==> src/rtl/seq_datapath_pkg.sv <==
// Shared encodings for the sequenced datapath: opcodes, sequencer states and
// internal bus source selects, plus small opcode classification helpers.
package seq_datapath_pkg;

  localparam logic [3:0] OP_ADD  = 4'd0;
  localparam logic [3:0] OP_SUB  = 4'd1;
  localparam logic [3:0] OP_AND  = 4'd2;
  localparam logic [3:0] OP_OR   = 4'd3;
  localparam logic [3:0] OP_SHL  = 4'd4;
  localparam logic [3:0] OP_SHR  = 4'd5;
  localparam logic [3:0] OP_MUL  = 4'd6;
  localparam logic [3:0] OP_ADDI = 4'd7;
  localparam logic [3:0] OP_LD   = 4'd8;
  localparam logic [3:0] OP_ST   = 4'd9;
  localparam logic [3:0] OP_IN   = 4'd10;
  localparam logic [3:0] OP_OUT  = 4'd11;
  localparam logic [3:0] OP_MFHI = 4'd12;
  localparam logic [3:0] OP_MFLO = 4'd13;

  localparam logic [2:0] ST_IDLE  = 3'd0;
  localparam logic [2:0] ST_LOADY = 3'd1;
  localparam logic [2:0] ST_ALU   = 3'd2;
  localparam logic [2:0] ST_WB    = 3'd3;
  localparam logic [2:0] ST_MAR   = 3'd4;
  localparam logic [2:0] ST_MDR   = 3'd5;
  localparam logic [2:0] ST_WAIT  = 3'd6;
  localparam logic [2:0] ST_MEMWB = 3'd7;

  localparam logic [3:0] BUS_ZERO = 4'd0;
  localparam logic [3:0] BUS_RB   = 4'd1;
  localparam logic [3:0] BUS_RC   = 4'd2;
  localparam logic [3:0] BUS_IMM  = 4'd3;
  localparam logic [3:0] BUS_ZLO  = 4'd4;
  localparam logic [3:0] BUS_MDR  = 4'd5;
  localparam logic [3:0] BUS_IN   = 4'd6;
  localparam logic [3:0] BUS_HI   = 4'd7;
  localparam logic [3:0] BUS_LO   = 4'd8;

  function automatic logic is_legal(input logic [3:0] op);
    return op <= OP_MFLO;
  endfunction

  // Moves and undefined opcodes skip the Y/Z steps and go straight to WB.
  function automatic logic single_step(input logic [3:0] op);
    return op >= OP_IN;
  endfunction

  function automatic logic uses_imm(input logic [3:0] op);
    return (op == OP_ADDI) || (op == OP_LD) || (op == OP_ST);
  endfunction

endpackage

==> src/rtl/seq_datapath_alu.sv <==
// Combinational ALU: combines Y with the bus value into a double-width Z.
// Only MUL populates the upper half; every other op leaves it zero.
module seq_datapath_alu
  import seq_datapath_pkg::*;
#(
  parameter int DATA_WIDTH = 32
) (
  input  logic [3:0]              op,
  input  logic [DATA_WIDTH-1:0]   y,
  input  logic [DATA_WIDTH-1:0]   bus,
  output logic [2*DATA_WIDTH-1:0] result
);

  localparam int SHW = $clog2(DATA_WIDTH);

  logic [SHW-1:0]                shamt;
  logic signed [2*DATA_WIDTH-1:0] y_ext;
  logic signed [2*DATA_WIDTH-1:0] b_ext;

  assign shamt = bus[SHW-1:0];
  assign y_ext = {{DATA_WIDTH{y[DATA_WIDTH-1]}}, y};
  assign b_ext = {{DATA_WIDTH{bus[DATA_WIDTH-1]}}, bus};

  always_comb begin
    result = '0;
    case (op)
      OP_ADD, OP_ADDI, OP_LD, OP_ST: result[DATA_WIDTH-1:0] = y + bus;
      OP_SUB: result[DATA_WIDTH-1:0] = y - bus;
      OP_AND: result[DATA_WIDTH-1:0] = y & bus;
      OP_OR:  result[DATA_WIDTH-1:0] = y | bus;
      OP_SHL: result[DATA_WIDTH-1:0] = y << shamt;
      OP_SHR: result[DATA_WIDTH-1:0] = y >> shamt;
      OP_MUL: result = y_ext * b_ext;
      default: result = '0;
    endcase
  end

endmodule

==> src/rtl/seq_datapath.sv <==
// Single-bus register datapath with a micro-step sequencer; runs one command
// at a time and signals completion with a registered done pulse.
module seq_datapath
  import seq_datapath_pkg::*;
#(
  parameter int DATA_WIDTH = 32,
  parameter int NUM_REGS   = 16,
  localparam int REG_AW    = $clog2(NUM_REGS)
) (
  input  logic                  clock,
  input  logic                  clear,
  input  logic                  cmd_valid,
  output logic                  cmd_ready,
  input  logic [3:0]            cmd_op,
  input  logic [REG_AW-1:0]     cmd_ra,
  input  logic [REG_AW-1:0]     cmd_rb,
  input  logic [REG_AW-1:0]     cmd_rc,
  input  logic [DATA_WIDTH-1:0] cmd_imm,
  output logic [DATA_WIDTH-1:0] mem_addr,
  output logic [DATA_WIDTH-1:0] mem_wdata,
  output logic                  mem_rd,
  output logic                  mem_wr,
  input  logic                  mem_ack,
  input  logic [DATA_WIDTH-1:0] mem_rdata,
  input  logic [DATA_WIDTH-1:0] inport_data,
  output logic [DATA_WIDTH-1:0] outport_data,
  output logic                  done,
  output logic                  illegal,
  output logic [DATA_WIDTH-1:0] hi_value,
  output logic [DATA_WIDTH-1:0] lo_value,
  output logic [DATA_WIDTH-1:0] bus_value,
  input  logic [REG_AW-1:0]     dbg_rsel,
  output logic [DATA_WIDTH-1:0] dbg_rdata,
  output logic [2:0]            dbg_state
);

  logic [2:0]              state;
  logic [3:0]              op_q;
  logic [REG_AW-1:0]       ra_q, rb_q, rc_q;
  logic [DATA_WIDTH-1:0]   imm_q;
  logic [DATA_WIDTH-1:0]   gpr [NUM_REGS];
  logic [DATA_WIDTH-1:0]   y, mar, mdr;
  logic [2*DATA_WIDTH-1:0] z, alu_result;
  logic [3:0]              bus_sel;
  logic [DATA_WIDTH-1:0]   bus;

  // Command handshake: a command transfers on a rising edge where cmd_valid
  // and cmd_ready are both high; cmd_ready is high only in IDLE, and the
  // source must hold the command stable until that transfer.
  assign cmd_ready = (state == ST_IDLE);
  assign mem_rd    = (state == ST_WAIT) && (op_q == OP_LD);
  assign mem_wr    = (state == ST_WAIT) && (op_q == OP_ST);
  assign mem_addr  = mar;
  assign mem_wdata = mdr;
  assign bus_value = bus;
  assign dbg_rdata = gpr[dbg_rsel];
  assign dbg_state = state;

  always_comb begin
    bus_sel = BUS_ZERO;
    case (state)
      ST_LOADY: bus_sel = BUS_RB;
      ST_ALU:   bus_sel = uses_imm(op_q) ? BUS_IMM : BUS_RC;
      ST_MAR:   bus_sel = BUS_ZLO;
      ST_MDR:   bus_sel = BUS_RC;
      ST_MEMWB: bus_sel = BUS_MDR;
      ST_WB: begin
        case (op_q)
          OP_IN:   bus_sel = BUS_IN;
          OP_OUT:  bus_sel = BUS_RB;
          OP_MFHI: bus_sel = BUS_HI;
          OP_MFLO: bus_sel = BUS_LO;
          default: bus_sel = is_legal(op_q) ? BUS_ZLO : BUS_ZERO;
        endcase
      end
      default: bus_sel = BUS_ZERO;
    endcase
  end

  always_comb begin
    bus = '0;
    case (bus_sel)
      BUS_RB:  bus = gpr[rb_q];
      BUS_RC:  bus = gpr[rc_q];
      BUS_IMM: bus = imm_q;
      BUS_ZLO: bus = z[DATA_WIDTH-1:0];
      BUS_MDR: bus = mdr;
      BUS_IN:  bus = inport_data;
      BUS_HI:  bus = hi_value;
      BUS_LO:  bus = lo_value;
      default: bus = '0;
    endcase
  end

  seq_datapath_alu #(.DATA_WIDTH(DATA_WIDTH)) u_alu (
    .op     (op_q),
    .y      (y),
    .bus    (bus),
    .result (alu_result)
  );

  always_ff @(posedge clock or negedge clear) begin
    if (!clear) begin
      state        <= ST_IDLE;
      op_q         <= '0;
      ra_q         <= '0;
      rb_q         <= '0;
      rc_q         <= '0;
      imm_q        <= '0;
      gpr          <= '{default: '0};
      y            <= '0;
      z            <= '0;
      mar          <= '0;
      mdr          <= '0;
      hi_value     <= '0;
      lo_value     <= '0;
      outport_data <= '0;
      done         <= 1'b0;
      illegal      <= 1'b0;
    end else begin
      done    <= 1'b0;
      illegal <= 1'b0;
      case (state)
        ST_IDLE: begin
          if (cmd_valid) begin
            op_q  <= cmd_op;
            ra_q  <= cmd_ra;
            rb_q  <= cmd_rb;
            rc_q  <= cmd_rc;
            imm_q <= cmd_imm;
            state <= single_step(cmd_op) ? ST_WB : ST_LOADY;
          end
        end
        ST_LOADY: begin
          y     <= bus;
          state <= ST_ALU;
        end
        ST_ALU: begin
          z     <= alu_result;
          state <= (op_q == OP_LD || op_q == OP_ST) ? ST_MAR : ST_WB;
        end
        ST_MAR: begin
          mar   <= bus;
          state <= (op_q == OP_ST) ? ST_MDR : ST_WAIT;
        end
        ST_MDR: begin
          mdr   <= bus;
          state <= ST_WAIT;
        end
        ST_WAIT: begin
          if (mem_ack) begin
            if (op_q == OP_LD) begin
              mdr   <= mem_rdata;
              state <= ST_MEMWB;
            end else begin
              done  <= 1'b1;
              state <= ST_IDLE;
            end
          end
        end
        ST_MEMWB: begin
          gpr[ra_q] <= bus;
          done      <= 1'b1;
          state     <= ST_IDLE;
        end
        ST_WB: begin
          done    <= 1'b1;
          illegal <= !is_legal(op_q);
          state   <= ST_IDLE;
          case (op_q)
            OP_MUL: begin
              hi_value <= z[2*DATA_WIDTH-1:DATA_WIDTH];
              lo_value <= z[DATA_WIDTH-1:0];
            end
            OP_OUT:  outport_data <= bus;
            default: if (is_legal(op_q)) gpr[ra_q] <= bus;
          endcase
        end
        default: state <= ST_IDLE;
      endcase
    end
  end

endmodule

==> config.mk <==
export PLATFORM = asap7
export DESIGN_NAME = seq_datapath
export DESIGN_NICKNAME = d
export VERILOG_FILES = /design/src/rtl/seq_datapath_pkg.sv /design/src/rtl/seq_datapath_alu.sv /design/src/rtl/seq_datapath.sv
export SDC_FILE = /design/constraint.sdc
export NUM_CORES = 2
export LEC_CHECK = 0
export BUFFER_PORTS_ARGS = -buffer_cell BUFx3_ASAP7_75t_R
export CORE_MARGIN = 1
export CORE_UTILIZATION = 49
export CORNER = BC
export CTS_CLUSTER_DIAMETER = 30
export CTS_CLUSTER_SIZE = 8
export DETAILED_ROUTE_END_ITERATION = 10
export PLACE_DENSITY_LB_ADDON = 0.12
export SYNTH_ARGS = -nofsm -noshare
export SYNTH_HDL_FRONTEND = slang
export SYNTH_SLANG_ARGS = --single-unit
==> constraint.sdc <==
# times in ps, capacitances in fF
create_clock -name clock -period 2230 [get_ports clock]
set_clock_uncertainty 5 [all_clocks]
set_input_delay 223 -clock clock [delete_from_list [all_inputs] [get_ports clock]]
set_output_delay 223 -clock clock [all_outputs]
set_load 2 [all_outputs]
==> results.cfg <==
[status]
status = completed

[yosys]
yosysWarnings = 1
async_flop_share_pct = 100
yosysMostFrequentCell = INVx1
synth_top_area_share_pct = 21.9
synth_area_sq_um = 1420
yosysTopAreaCell = DFFASRHQNx1
seq_area_frac_synth_pct = 21.9
synth_cell_type_count = 51
avgSynthCellArea_sq_um = 0.114
synthTopCellsByCount = INVx1, AO21x1, FAx1
synth_ff_type = DFFASRHQNx1
synthCells = 12420
synth.area.top_cells = DFFASRHQNx1, FAx1, INVx1
ys_ff_latch = 821

[clocking]
htree_levels = 3
postCtsHoldBufs = 0
cts_sinks = 821
root_buffer = BUFx16f
cts_tree = built
numCtsBuffers = 112
clkLatencyLatePin_ps = 94
post_cts_resized = 0
cts_max_path_buffers = 3
cts.clk_slew.worst_paths_ps = 9
postCtsSetupRepairBufs = 0

[critical_path]
path_delay_family = buffers and inverters
required_ps = 2297
reg2reg_from = rb_q[0]$_DFFE_PN0P_
setup.worst_path.class = reg2reg
crit_start = rb_q[0]$_DFFE_PN0P_
cp-start-kind = flip-flop
crit_path_end_kind = flip-flop
arrival_ps = 1632
path_max_fanout = 69
slowest_stage = FAx1
cp_num_buf_inv = 11
critPathMostFrequentCell = FAx1
cp_slowest_stage_delay_ps = 104

[sta]
fin_crit_sh_pct = 70.2
holdWs_ps = 33.5
max_freq_ghz = 0.639
fin_crit_ps = 1565
relSlewSlack_pct = 3.45
fin_tns_setup_ps = 0
setup_viol = 0
drv_slew = 0
finalHoldViolations = 0
tightest_slew_ps = 309
rsz0062_at_grt = false

[floorplan]
die_h_um = 55.8
core_sq_um = 2890
die-area_sq_um = 3120
pin_count = 352
dieWidth_um = 55.8
initial_core_util_pct = 49.2
fp-row-count = 199

[finish]
drive_gt1_share_pct = 31.1
postLayoutCellArea_sq_um = 1510
n_antenna_cell = 0
area_growth_pct = 6.04
finalNonFillerCells = 13538
layout.nets = 14070

[detailed_routing]
num_vias = 117553
drc = 0
ant_nets = 0
dr.first_iter.drc_count = 3407
wl_per_cell_um = 3.64
wl_um = 49200
drt_first_pass_iters = 5
dr_wl_m4_um = 7430
m3_length_um = 24500
wl_m2_um = 14800
avgViaCountPerCell = 8.68

[grt]
gr-total-overflow = 0
grt_pass1_wl_um = 68800
grt_pass1_vias = 102168
grt_max_degree = 164
grt_usage_pct = 18.5

[hold_path]
min_from = z[47]$_DFFE_PN0P_
holdCritPathClass = reg2reg

[placed_design]
hpwl_um = 33500
placed_cell_area_sq_um = 1450
io_buffers = 351
placed_cells = 13414
gp_congestion = 0.655

[run]
max_cap_viol_count = 0
[through the flow]
step	util, %	worst slack (ps)
3_5_place_dp	50.3	769
6_report	52.1	665
4_1_cts	52.1	774
2_1_floorplan	-	1037
3_3_place_gp	50.3	784
5_1_grt	52.1	669
[per-layer routing]
layer / global-route usage [%] / vias to the layer above / part of all wire [%]
M7: 0.378 / - / 0.26
M3: 39.0 / 11194 / 50
M6: 0.0708 / 36 / 0.073
M1: - / 37204 / -
M2: 39.7 / 67669 / 30
M5: 5.19 / 50 / 4.7
M4: 6.37 / 1400 / 15
[registers in the layout, summed over array words and instances, names as in the netlist, 32 cells and up]
name,cells
mem_wdata,32
gpr,512
y,32
imm_q,32
mem_addr,32
z,64
outport_data,32
lo_value,32
hi_value,32
[final timing paths]
| kind | end | slack (ps) | cells after the start |
|---|---|---|---|
| min in group asynchronous | gpr[222]$_DFFE_PN0P_ | 150 | 2 |
| worst max register to register | z[63]$_DFFE_PN0P_ | 665 | 41 |
| worst min-delay path | z[47]$_DFFE_PN0P_ | 34 | 1 |
| max in group asynchronous | mem_addr[2]$_DFFE_PN0P_ | 1753 | 4 |
| worst max-delay path | z[63]$_DFFE_PN0P_ | 665 | 41 |
| worst min register to register | z[47]$_DFFE_PN0P_ | 34 | 1 |
[logic make-up (layout without fill, tap and decap cells)]
logic type | Yosys count | count (layout) | share of synthesized area, %
and+or+nand+nor | 3185 | 3185 | 19.8
buffers and inverters | 3577 | 3276 | 13.1
adders and majority gates | 1132 | 1132 | 15.7
other | 1 | 821 | 0.00308
DFF | 821 | 821 | 21.9
xor gates and xnor gates | 438 | 438 | 4.95
AOI/OAI and AO/OA | 3266 | 3266 | 24.6
[final cells by class]
class	count	area, sq um
flip-flops and latches	821	311
repair buffers	550	50.8
multi-input cells	8021	924
inverters	2606	114
fillers	15842	1380
clock inverters	7	3.00
tie cells	821	35.9
well taps	599	17.5
clock buffers	113	49.1
[cells in the final DEF, fill, tap and decap left out, types with 9 or more instances in the layout]
cell and count:
AND4x1 23, OR5x1 12, AND2x2 691, OA22x2 20, OR3x1 307, AO32x1 22, MAJx2 115, BUFx6f 28
FAx1 1017, XOR2x2 133, INVx2 18, NAND2x1 1009, BUFx3 517, OAI21x1 89, OAI22x1 53, OR2x2 189
OA211x2 787, TIEHIx1 821, AO22x1 19, AND3x1 151, AOI21x1 72, AOI211x1 18, OA222x2 27, AO221x1 83
OR4x1 26, INVx1 2585, NOR3x1 9, OA33x2 17, OA31x2 20, XNOR2x2 300, AND3x2 9, OA21x2 985
AO21x1 1024, DFFASRHQNx1 821, NOR2x1 727, BUFx24 111
Power is left out: the tool's default activity adds up to more than one toggle a clock period on the data nets, which glitch-free logic cannot reach.
